`config.mk`:
```
export PLATFORM = ihp-sg13g2
export DESIGN_NAME = insn_ctrl_fsm
export DESIGN_NICKNAME = d
export VERILOG_FILES = /design/src/rtl/insn_ctrl_fsm.sv
export SDC_FILE = /design/constraint.sdc
export NUM_CORES = 1
export LEC_CHECK = 0
export BUFFER_PORTS_ARGS = -buffer_cell sg13g2_buf_1
export CAP_MARGIN = 20
export CORE_AREA = 20 20 83 86
export CTS_CLUSTER_SIZE = 5
export DETAILED_ROUTE_END_ITERATION = 10
export DIE_AREA = 0 0 103 106
export PLACE_DENSITY_LB_ADDON = 0.3
export SLEW_MARGIN = 20
export SYNTH_ARGS = -nofsm -noshare
export SYNTH_HDL_FRONTEND = slang
export SYNTH_SLANG_ARGS = --single-unit
```
`constraint.sdc`:
```
create_clock -name clk -period 1.15 [get_ports clk]
set_input_delay 0.1725 -clock clk [delete_from_list [all_inputs] [get_ports clk]]
set_output_delay 0.1725 -clock clk [all_outputs]
set_load 0.02 [all_outputs]
```
`src/rtl/insn_ctrl_fsm.sv`:
```
// Multi-cycle MIPS-style instruction control FSM (IF/ID/EXE/MEM/WB) driving datapath strobes and mux selects.
// Optional retired-instruction counter output insn_count is built only when INSN_COUNT_EN is defined.
module insn_ctrl_fsm (
  input  logic        clk,
  input  logic        rst_n,
  input  logic [5:0]  opcode,
  input  logic [5:0]  funct,
  input  logic        zero,
  input  logic        mem_ready,
  output logic        pc_we,
  output logic        ir_we,
  output logic        mem_re,
  output logic        mem_we,
  output logic        reg_we,
  output logic [1:0]  alu_src_a,
  output logic [1:0]  alu_src_b,
  output logic        ext_sel,
  output logic [1:0]  reg_dst,
  output logic [1:0]  wb_sel,
  output logic [1:0]  pc_src,
  output logic [5:0]  alu_op,
  output logic [2:0]  state,
  output logic        illegal
`ifdef INSN_COUNT_EN
  ,
  output logic [31:0] insn_count
`endif
);

  typedef enum logic [2:0] {
    S_IF  = 3'd0,
    S_ID  = 3'd1,
    S_EXE = 3'd2,
    S_MEM = 3'd3,
    S_WB  = 3'd4
  } state_e;

  localparam logic [5:0] OP_ADDU = 6'b100001;
  localparam logic [5:0] OP_SUBU = 6'b100011;

  state_e state_q, state_d;
  logic pc_we_s, ir_we_s, mem_re_s, mem_we_s, reg_we_s, illegal_s;
  logic is_r_s, is_jr_s, is_j_s, is_jal_s, is_ialu_s, is_lw_s, is_sw_s, is_br_s, is_legal_s;

  function automatic logic [5:0] ialu_op(input logic [5:0] opc);
    case (opc)
      6'b001000, 6'b001001: ialu_op = 6'b100000;
      6'b001010:            ialu_op = 6'b101010;
      6'b001011:            ialu_op = 6'b101011;
      6'b001100:            ialu_op = 6'b110100;
      6'b001101:            ialu_op = 6'b110101;
      6'b001110:            ialu_op = 6'b110110;
      6'b001111:            ialu_op = 6'b110000;
      default:              ialu_op = 6'b000000;
    endcase
  endfunction

  assign is_r_s     = (opcode == 6'b000000);
  assign is_jr_s    = is_r_s && (funct == 6'b001000);
  assign is_j_s     = (opcode == 6'b000010);
  assign is_jal_s   = (opcode == 6'b000011);
  assign is_ialu_s  = (opcode[5:3] == 3'b001);
  assign is_lw_s    = (opcode == 6'b100011);
  assign is_sw_s    = (opcode == 6'b101011);
  assign is_br_s    = (opcode == 6'b000100) || (opcode == 6'b000101);
  assign is_legal_s = is_r_s | is_j_s | is_jal_s | is_ialu_s | is_lw_s | is_sw_s | is_br_s;

  // State register
  always_ff @(posedge clk or negedge rst_n) begin
    if (!rst_n) begin
      state_q <= S_IF;
    end else begin
      state_q <= state_d;
    end
  end

  // Next-state and output decode
  always_comb begin
    state_d   = state_q;
    pc_we_s   = 1'b0;
    ir_we_s   = 1'b0;
    mem_re_s  = 1'b0;
    mem_we_s  = 1'b0;
    reg_we_s  = 1'b0;
    illegal_s = 1'b0;
    alu_src_a = 2'b00;
    alu_src_b = 2'b00;
    ext_sel   = 1'b0;
    reg_dst   = 2'b00;
    wb_sel    = 2'b00;
    pc_src    = 2'b00;
    alu_op    = 6'b000000;
    case (state_q)
      S_IF: begin
        mem_re_s  = 1'b1;
        alu_src_b = 2'b01;
        alu_op    = OP_ADDU;
        if (mem_ready) begin
          ir_we_s = 1'b1;
          pc_we_s = 1'b1;
          state_d = S_ID;
        end else begin
          state_d = S_IF;
        end
      end
      S_ID: begin
        // ALU precomputes the branch target while the instruction is decoded
        alu_src_b = 2'b11;
        ext_sel   = 1'b1;
        alu_op    = OP_ADDU;
        if (is_j_s) begin
          pc_we_s = 1'b1;
          pc_src  = 2'b10;
          state_d = S_IF;
        end else if (is_jal_s) begin
          pc_we_s  = 1'b1;
          pc_src   = 2'b10;
          reg_we_s = 1'b1;
          reg_dst  = 2'b10;
          wb_sel   = 2'b10;
          state_d  = S_IF;
        end else if (is_jr_s) begin
          pc_we_s = 1'b1;
          pc_src  = 2'b11;
          state_d = S_IF;
        end else if (!is_legal_s) begin
          illegal_s = 1'b1;
          state_d   = S_IF;
        end else begin
          state_d = S_EXE;
        end
      end
      S_EXE: begin
        if (is_r_s) begin
          alu_op    = funct;
          alu_src_a = ((funct == 6'b000000) || (funct == 6'b000010) || (funct == 6'b000011)) ? 2'b10 : 2'b01;
          state_d   = S_WB;
        end else if (is_ialu_s) begin
          alu_op    = ialu_op(opcode);
          alu_src_a = 2'b01;
          alu_src_b = 2'b10;
          ext_sel   = !((opcode == 6'b001100) || (opcode == 6'b001101) || (opcode == 6'b001110));
          state_d   = S_WB;
        end else if (is_lw_s || is_sw_s) begin
          alu_op    = OP_ADDU;
          alu_src_a = 2'b01;
          alu_src_b = 2'b10;
          ext_sel   = 1'b1;
          state_d   = S_MEM;
        end else if (is_br_s) begin
          alu_op    = OP_SUBU;
          alu_src_a = 2'b01;
          pc_src    = 2'b01;
          pc_we_s   = opcode[0] ? !zero : zero;
          state_d   = S_IF;
        end else begin
          state_d = S_IF;
        end
      end
      S_MEM: begin
        if (is_lw_s) begin
          mem_re_s = 1'b1;
          state_d  = mem_ready ? S_WB : S_MEM;
        end else if (is_sw_s) begin
          mem_we_s = 1'b1;
          state_d  = mem_ready ? S_IF : S_MEM;
        end else begin
          state_d = S_IF;
        end
      end
      S_WB: begin
        reg_we_s = 1'b1;
        if (is_r_s) begin
          reg_dst = 2'b01;
        end else if (is_lw_s) begin
          wb_sel = 2'b01;
        end else begin
          reg_dst = 2'b00;
        end
        state_d = S_IF;
      end
      default: begin
        state_d = S_IF;
      end
    endcase
  end

  // Reset masks every strobe at once, independent of what IF would decode
  assign pc_we   = pc_we_s   & rst_n;
  assign ir_we   = ir_we_s   & rst_n;
  assign mem_re  = mem_re_s  & rst_n;
  assign mem_we  = mem_we_s  & rst_n;
  assign reg_we  = reg_we_s  & rst_n;
  assign illegal = illegal_s & rst_n;
  assign state   = state_q;

`ifdef INSN_COUNT_EN
  logic [31:0] count_q, count_d;

  assign count_d = ((state_q != S_IF) && (state_d == S_IF)) ? count_q + 32'd1 : count_q;

  // Retired-instruction counter, wraps naturally
  always_ff @(posedge clk or negedge rst_n) begin
    if (!rst_n) begin
      count_q <= 32'd0;
    end else begin
      count_q <= count_d;
    end
  end

  assign insn_count = count_q;
`endif

endmodule

```
==> impl_metrics.py, run 1 <==
metrics = {
    "place": {
        "gp_congestion": 0.560,
        "dp_hpwl_microns": 3300,
        "port_buffers": 41,
        "dpl-instance-area_sq_mm": 0.00161,
        "dpl.cell_count": 173,
    },
    "clock_tree": {
        "clock-sinks": 3,
        "numCtsBuffers": 3,
        "cts_tree": "built",
        "htreeDepth": 1,
        "cts_hold_buf": 0,
        "insertion_delay_ns": 0.14,
        "cts.clk_slew.worst_paths_ns": 0.03,
        "root_buffer": "buf_2",
        "clk_path_buf_depth": 2,
    },
    "pwr": {
        "p_total_mw": 0.449,
        "peakVddDrop_v": 0.00155,
        "p_leak_nw": 124,
        "power.density_mw_per_mm2": 235,
    },
    "synthesis": {
        "yosys_warnings": 1,
        "ys_types": 31,
        "synth.area.top_cells": "dfrbpq_1 13%, o21ai_1 8.0%, nor2_1 7.7%, nand2_1 7.1%, nor3_1 5.6%",
        "syn_nets": 118,
        "netlist.area_leader.share_pct": 13.0,
        "syn_avg_cell_area_sq_um": 11.1,
        "netlist_top_cells_count": "12 x nor2_1, 11 x nand2_1, 10 x o21ai_1, 7 x nor3_1",
        "ys_ff_latch": 3,
        "yosysTopAreaCell": "dfrbpq_1",
        "synth-seq-area-share_pct": 13.0,
        "syn-instance-count": 102,
        "synth_most_common_cell": "nor2_1",
        "syn-cell-area_sq_mm": 0.00113,
        "ys.flop_type": "dfrbpq_1",
    },
    "layout": {
        "largest_reg_flops": 3,
        "syn_to_final_growth_pct": 68.9,
        "layout.nets": 202,
        "nFillCells": 258,
        "final_cell_area_sq_mm": 0.00191,
        "drive_above_1_share_pct": 34.1,
        "antenna_cells": 0,
        "stdcell_count": 185,
    },
    "routing": {
        "ant_nets": 0,
        "drc": 0,
        "wire_per_inst_microns": 22.0,
        "detail_route.iter0.violations": 49,
        "dr_total_vias": 1003,
        "wl_microns": 4070,
        "dr.pass1.iters": 4,
        "viasPerCell": 5.42,
    },
    "setup_path": {
        "worstPathRequired_ns": 0.98,
        "critPathKind": "in2out",
        "cp_data_arrival_time_ns": 0.97,
        "slowest_stage": "and2_2",
        "crit_path_cell_trace": "buf_16 > nor4_2 > and2_2 > a21o_2 > a221oi_1 > nor2b_2 > buf_8",
        "cp_max_fo": 5,
        "critical_path.max_stage_delay_ns": 0.18,
        "start_kind": "input pin",
        "worstSetupEndpointType": "output pin",
    },
    "grt": {
        "gr-total-overflow": 0,
        "grt_max_degree": 9,
        "grt_pass1_wl_microns": 6090,
        "grt_pass1_vias": 977,
        "grtUsageTotal_pct": 4.88,
        "antenna_found_initial": 0,
    },
    "floorplan": {
        "core_sq_mm": 0.00377,
        "start_util_pct": 30.0,
        "num_io_pins": 42,
        "taps": 0,
        "die_area_sq_mm": 0.0109,
        "die_x_microns": 103,
        "rows": 16,
        "dieHeight_microns": 106,
    },
    "sta": {
        "hold_violations": 0,
        "hold-worst-slack_ns": 0.253,
        "final.period_utilization_pct": 99.3,
        "tns_ns": 0,
        "setup_viol": 0,
        "period_needed_ns": 1.14,
        "rsz0062_at_grt": "yes",
        "worst_slew_pin_slew_ns": 0.185,
        "fmax_ghz": 0.876,
        "drv_slew": 0,
        "fin_skew_ns": 0.00252,
        "worst_slew_margin_rel_pct": 92.6,
        "drv_fanout": 0,
    },
    "worst_hold_path": {
        "hp-class": "in2reg",
    },
    "run_status": {
        "run_status": "finished, final reports clean",
    },
    "job": {
        "cap_violations": 0,
    },
}
[critical path, delay by kind of cell]
| family | cells | cell delay, ns |
|---|---|---|
| AND/OR/NAND/NOR | 3 | 0.41 |
| buffers and inverters | 2 | 0.15 |
| AO/OA/AOI/OAI | 2 | 0.24 |
[cells in the final DEF, fill, tap and decap left out, drive strengths merged, types with 4 or more instances in the layout]
cell type | Yosys | routed
nand2 | 11 | 11
inv | 6 | 7
nand2b | 5 | 5
o21ai | 10 | 10
nor3 | 7 | 7
nor2b | 4 | 4
nor2 | 14 | 14
buf | 7 | 89
and3 | 4 | 4
a21oi | 6 | 6
and2 | 5 | 5
[what timing repair did]
| item | in CTS | in global routing |
|---|---|---|
| resized for setup | 13 | 40 |
| cloned | 0 | 0 |
| setup endpoints to repair | 11 | 21 |
| pin swaps | 1 | 21 |
| setup buffers | 2 | 6 |
[path summary, 6_finish.rpt]
kind	start	endpoint	slack, ns	depth (start not counted)
setup / recovery	opcode[3]	pc_we	0.009	7
hold / removal	mem_ready	state[0]	0.25	2
setup reg to reg	state[1]	state[1]	0.36	5
hold reg to reg	state[0]	state[2]	0.38	2
max in group asynchronous	rst_n	state[2]	0.70	2
min in group asynchronous	rst_n	state[0]	0.42	2
[area by class of cell]
type,instances,area [sq um],area share [%]
Clock buffer,3,27.2,1.42
Clock inverter,1,5.44,0.285
Inverter,6,38.1,1.99
Multi-Input combinational cell,86,907,47.4
Sequential cell,3,152,7.97
Timing Repair Buffer,86,782,40.9
[cells by family (layout without fill, tap and decap cells)]
family                    Yosys count  count (layout)  share of synthesized area [%]
buffers and inverters              13              96                           13.1
muxes                               1               1                           1.60
AOI/OAI and AO/OA                  23              23                           20.7
xor gates and xnor gates            1               1                           1.28
and+or+nand+nor                    61              61                           50.3
DFF                                 3               3                           13.0
[stage by stage]
stage | util [%] | setup WS, ns
after CTS | 44.7 | -0.0190
after floorplan | - | 0.0121
final | 50.7 | 0.00860
after global routing | 50.7 | -0.0724
after detailed placement | 42.6 | -0.0530
after global placement | 42.6 | -0.0584
[routing by layer]
metal | track usage [%] | wire, microns | vias to the layer above
Metal5 | 0 | 7 | -
Metal4 | 0 | 161 | 2
Metal3 | 7.31 | 1640 | 37
Metal2 | 13.1 | 2260 | 441
Metal1 | - | - | 523
[report_power, final]
part	switching (mW)	total (mW)	internal (mW)
Clock	0.0328	0.0863	0.0534
Sequential	0.00659	0.157	0.150
Combinational	0.109	0.206	0.0973
No activity file was read; power rests on OpenSTA's default activity.
==> inputs of run 2 (changes only) <==
==> constraint.sdc (replaced) <==
create_clock -name clk -period 1.15 [get_ports clk]
set_input_delay 0.0575 -clock clk [delete_from_list [all_inputs] [get_ports clk]]
set_output_delay 0.0575 -clock clk [all_outputs]
set_load 0.02 [all_outputs]
==> impl_metrics.py, run 2 (same netlist as run 1, synthesis figures left out) <==
metrics = {
    "clock_tree": {
        "insertion_delay_ns": 0.13,
        "cts_tree": "built",
        "clock-sinks": 3,
        "clk_path_buf_depth": 2,
        "htreeDepth": 1,
        "cts_hold_buf": 0,
        "root_buffer": "buf_2",
        "numCtsBuffers": 3,
        "cts.clk_slew.worst_paths_ns": 0.03,
    },
    "place": {
        "gp_congestion": 0.571,
        "port_buffers": 41,
        "dpl-instance-area_sq_mm": 0.00141,
        "dp_hpwl_microns": 3060,
        "dpl.cell_count": 148,
        "preCtsSetupSlack_ns": 0.110,
    },
    "floorplan": {
        "rows": 16,
        "num_io_pins": 42,
        "core_sq_mm": 0.00377,
        "dieHeight_microns": 106,
        "taps": 0,
        "die_x_microns": 103,
        "die_area_sq_mm": 0.0109,
        "start_util_pct": 30.0,
    },
    "routing": {
        "wire_per_inst_microns": 22.4,
        "drc": 0,
        "detail_route.iter0.violations": 58,
        "wl_microns": 3500,
        "metal2_length_microns": 1950,
        "dr_wl_metal4_microns": 35,
        "dr_total_vias": 856,
        "ant_nets": 0,
        "dr_wl_metal3_microns": 1520,
        "viasPerCell": 5.49,
        "dr.pass1.iters": 4,
    },
    "run_status": {
        "run_status": "finished, final reports clean",
    },
    "grt": {
        "grt_pass1_vias": 874,
        "grt_pass1_wl_microns": 5630,
        "grtUsageTotal_pct": 4.63,
        "gr-total-overflow": 0,
        "grt_max_degree": 9,
        "antenna_found_initial": 0,
    },
    "layout": {
        "final_cell_area_sq_mm": 0.00150,
        "syn_to_final_growth_pct": 32.5,
        "mostFrequentLayoutCells": "52 x buf_1, 12 x nor2_1, 11 x nand2_1, 10 x o21ai_1",
        "final_common_cell": "buf_1",
        "drive_above_1_share_pct": 10.9,
        "layout.nets": 173,
        "stdcell_count": 156,
        "largest_reg_flops": 3,
        "antenna_cells": 0,
    },
    "sta": {
        "hold_violations": 0,
        "tns_ns": 0,
        "drv_fanout": 0,
        "fin_ws_ns": 0.0833,
        "fin_skew_ns": 0.000752,
        "worst_slew_margin_rel_pct": 93.6,
        "final.period_utilization_pct": 92.8,
        "period_needed_ns": 1.07,
        "rsz0062_at_grt": "no",
        "worst_slew_pin_slew_ns": 0.161,
        "setup_viol": 0,
        "drv_slew": 0,
        "fmax_ghz": 0.937,
    },
    "worst_hold_path": {
        "hp-class": "in2async",
    },
    "setup_path": {
        "r2r_slack_ns": 0.34,
        "critical_path.max_stage_delay_ns": 0.20,
        "reg2reg_depth": 5,
        "worstPathRequired_ns": 1.09,
        "cp_max_fo": 5,
        "crit_path_cell_trace": "buf_1 > nor4_2 > and2_2 > buf_1 > a21o_2 > a221oi_1 > nor2b_1 > buf_2",
        "worstSetupEndpointType": "output pin",
        "rr_endpoint": "state[1]",
        "start_kind": "input pin",
        "cpMostUsedCell": "buf_1",
        "r2r-start": "state[2]",
        "critPathKind": "in2out",
        "cp_data_arrival_time_ns": 1.01,
        "slowest_stage": "nor4_2",
    },
    "pwr": {
        "peakVddDrop_v": 0.000738,
        "p_leak_nw": 141,
        "power.density_mw_per_mm2": 260,
    },
    "job": {
        "cap_violations": 0,
    },
}
-- run 2: what timing repair did --
item	in CTS	in global routing
endpoints found under the hold margin	0	0
cloned	0	0
setup buffers	0	4
gates resized for setup	1	5
pin swaps	0	2
endpoints found under the setup margin	1	8
-- run 2: worst max path at each step --
stage	start	end	slack (ns)	cells after the start
5_1_grt	state[2]	pc_we	0.009	6
2_1_floorplan	state[1]	wb_sel[1]	0.01	5
3_5_place_dp	opcode[4]	alu_op[4]	0.11	7
4_1_cts	state[2]	alu_src_a[1]	0.03	5
3_3_place_gp	state[2]	pc_we	0.13	6
6_report	opcode[4]	pc_we	0.08	8
-- run 2: metrics by stage --
step                      hold slack (ns)  util [%]  power (mW)
after global routing                0.148      39.8       0.420
after floorplan                     0.143         -       0.252
after CTS                           0.145      38.5       0.390
after global placement              0.278      37.4       0.304
final                               0.147      39.8       0.389
after detailed placement            0.283      37.4       0.305
-- run 2: layout make-up --
cell class                 instances  area [sq um]
clock inverter                     1          5.44
inverter                           6          32.7
clock buffer                       3          27.2
multi-input combinational         86           860
fill                             285          2270
timing repair buffer              57           428
sequential                         3           147
-- run 2: per-layer routing --
| layer | global-route usage, % | part of all wire [%] | up-vias |
|---|---|---|---|
| Metal5 | 0 | 0 | - |
| Metal4 | 0 | 1.0 | 0 |
| Metal3 | 6.65 | 43 | 8 |
| Metal2 | 12.8 | 56 | 386 |
| Metal1 | - | - | 462 |
-- run 2: worst max-delay path, delay by kind of cell --
family | cells | cell delay [ns]
buffers and inverters | 3 | 0.32
and+or+nand+nor | 3 | 0.44
AOI/OAI and AO/OA | 2 | 0.20
-- run 2: power breakdown --
group	switching, mW	total, mW	internal [mW]
clock	0.0302	0.0837	0.0533
sequential	0.00609	0.154	0.148
combinational	0.0931	0.151	0.0583
==> inputs of run 3 (changes only) <==
- CORE_AREA: 20 20 83 86 -> 18 18 81 84
- DIE_AREA: 0 0 103 106 -> 0 0 99 102
==> impl_metrics.py, run 3 (same netlist as run 1, synthesis figures left out) <==
metrics = {
    "routing": {
        "wire_per_inst_microns": 22.4,
        "dr_total_vias": 888,
        "dr_wl_metal3_microns": 1560,
        "metal2_length_microns": 1880,
        "dr_wl_metal4_microns": 26,
        "ant_nets": 0,
        "drc": 0,
        "dr.pass1.iters": 4,
        "wl_microns": 3470,
        "detail_route.iter0.violations": 64,
        "viasPerCell": 5.73,
    },
    "grt": {
        "grt_use_metal4_pct": 0,
        "grt_max_degree": 9,
        "grt_pass1_wl_microns": 5540,
        "antenna_found_initial": 0,
        "grtUsagemetal2_pct": 12.5,
        "grt_util_metal3_pct": 7.54,
        "grt_pass1_vias": 890,
        "gr-total-overflow": 0,
        "busiest_layer": "Metal2",
        "grtUsageTotal_pct": 4.89,
    },
    "setup_path": {
        "critPathKind": "reg2out",
        "cp_num_cells": 6,
        "slowest_stage": "dfrbpq_2",
        "reg2reg_depth": 5,
        "crit_path_cell_trace": "nor2_1 > nand2_1 > inv_1 > nand2_1 > nor4_2 > buf_1",
        "worstPathRequired_ns": 1.09,
        "start_kind": "flip-flop",
        "cp.buffers_inverters": 2,
        "worstSetupEndpointType": "output pin",
        "cpMostUsedCell": "nand2_1",
        "cp-startpoint": "state[1]",
        "path_delay_family": "simple AND/OR/NAND/NOR gates",
        "r2r-start": "state[1]",
        "cp_max_fo": 7,
        "crit_end": "illegal",
        "rr_endpoint": "state[1]",
        "cp_data_arrival_time_ns": 1.01,
        "r2r_slack_ns": 0.29,
        "critical_path.max_stage_delay_ns": 0.22,
    },
    "place": {
        "dpl-instance-area_sq_mm": 0.00142,
        "dp_hpwl_microns": 3010,
        "gp_congestion": 0.546,
        "preCtsSetupSlack_ns": 0.0826,
        "port_buffers": 41,
    },
    "pwr": {
        "power.density_mw_per_mm2": 267,
        "peakVddDrop_v": 0.000654,
        "p_leak_nw": 156,
    },
    "sta": {
        "drv_fanout": 0,
        "period_needed_ns": 1.07,
        "setup_viol": 0,
        "final.period_utilization_pct": 93.0,
        "fmax_ghz": 0.935,
        "hold_violations": 0,
        "fin_ws_ns": 0.0805,
        "drv_slew": 0,
        "fin_skew_ns": 0.00463,
        "worst_slew_margin_rel_pct": 93.4,
        "worst_slew_pin_slew_ns": 0.166,
    },
    "clock_tree": {
        "cts_tree": "built",
        "numCtsBuffers": 3,
        "clock-sinks": 3,
        "insertion_delay_ns": 0.14,
        "cts.clk_slew.worst_paths_ns": 0.03,
        "root_buffer": "buf_2",
        "htreeDepth": 1,
        "clk_path_buf_depth": 2,
    },
    "layout": {
        "layout.nets": 172,
        "nFillCells": 299,
        "mostFrequentLayoutCells": "52 x buf_1, 12 x nor2_1, 11 x nand2_1, 10 x o21ai_1",
        "drive_above_1_share_pct": 11.6,
        "largest_reg_flops": 3,
        "antenna_cells": 0,
        "final_common_cell": "buf_1",
        "final_cell_area_sq_mm": 0.00149,
        "syn_to_final_growth_pct": 31.6,
    },
    "run_status": {
        "run_status": "finished, final reports clean",
    },
    "worst_hold_path": {
        "hp-class": "in2reg",
    },
    "floorplan": {
        "die_x_microns": 99,
        "rows": 17,
        "dieHeight_microns": 102,
        "taps": 0,
        "num_io_pins": 42,
        "start_util_pct": 28.2,
        "core_sq_mm": 0.00401,
        "die_area_sq_mm": 0.0101,
    },
    "job": {
        "cap_violations": 0,
    },
}
-- run 3: cell types whose count changed in the layout (fill, tap and decap cells not counted), sizes merged --
cell and delta:
buf -1
-- run 3: metrics by stage --
step	util, %	setup TNS [ns]	hold slack [ns]	instances	power (mW)
3_3_place_gp	35.4	0	0.288	149	0.304
2_1_floorplan	-	0	0.143	102	0.252
4_1_cts	36.4	0	0.152	153	0.395
5_1_grt	37.1	-0.00198	0.169	155	0.425
6_report	37.1	0	0.147	155	0.398
3_5_place_dp	35.4	0	0.292	149	0.305
-- run 3: power breakdown --
group | switching, mW | total (mW) | internal, mW
clock | 0.0367 | 0.0903 | 0.0535
sequential | 0.00519 | 0.154 | 0.149
combinational | 0.0953 | 0.154 | 0.0582
-- run 3: metal layers --
layer | part of all wire (%) | vias up
Metal1 | - | 458
Metal2 | 54 | 409
Metal3 | 45 | 17
Metal4 | 0.75 | 4
Metal5 | 0.087 | -
-- run 3: worst min-delay path by stage --
stage	start	to	slack (ns)	depth (start not counted)
2_1_floorplan	mem_ready	state[0]	0.14	1
3_3_place_gp	mem_ready	state[0]	0.29	2
3_5_place_dp	mem_ready	state[0]	0.29	2
4_1_cts	mem_ready	state[0]	0.15	2
5_1_grt	mem_ready	state[0]	0.17	2
6_report	mem_ready	state[0]	0.15	2
-- run 3: area by class of cell --
type | count | area (sq um) | area share [%]
Clock inverter | 1 | 5.44 | 0.365
Timing Repair Buffer | 56 | 414 | 27.8
Multi-Input combinational cell | 86 | 860 | 57.7
Sequential cell | 3 | 151 | 10.1
Inverter | 6 | 32.7 | 2.19
Clock buffer | 3 | 27.2 | 1.83
-- run 3: repair_timing --
action                     4_1_cts  5_1_grt
resized for setup                2        6
setup buffers                    0        2
pin swaps                        0        1
setup endpoints to repair        1        4
hold buffers                     0        0
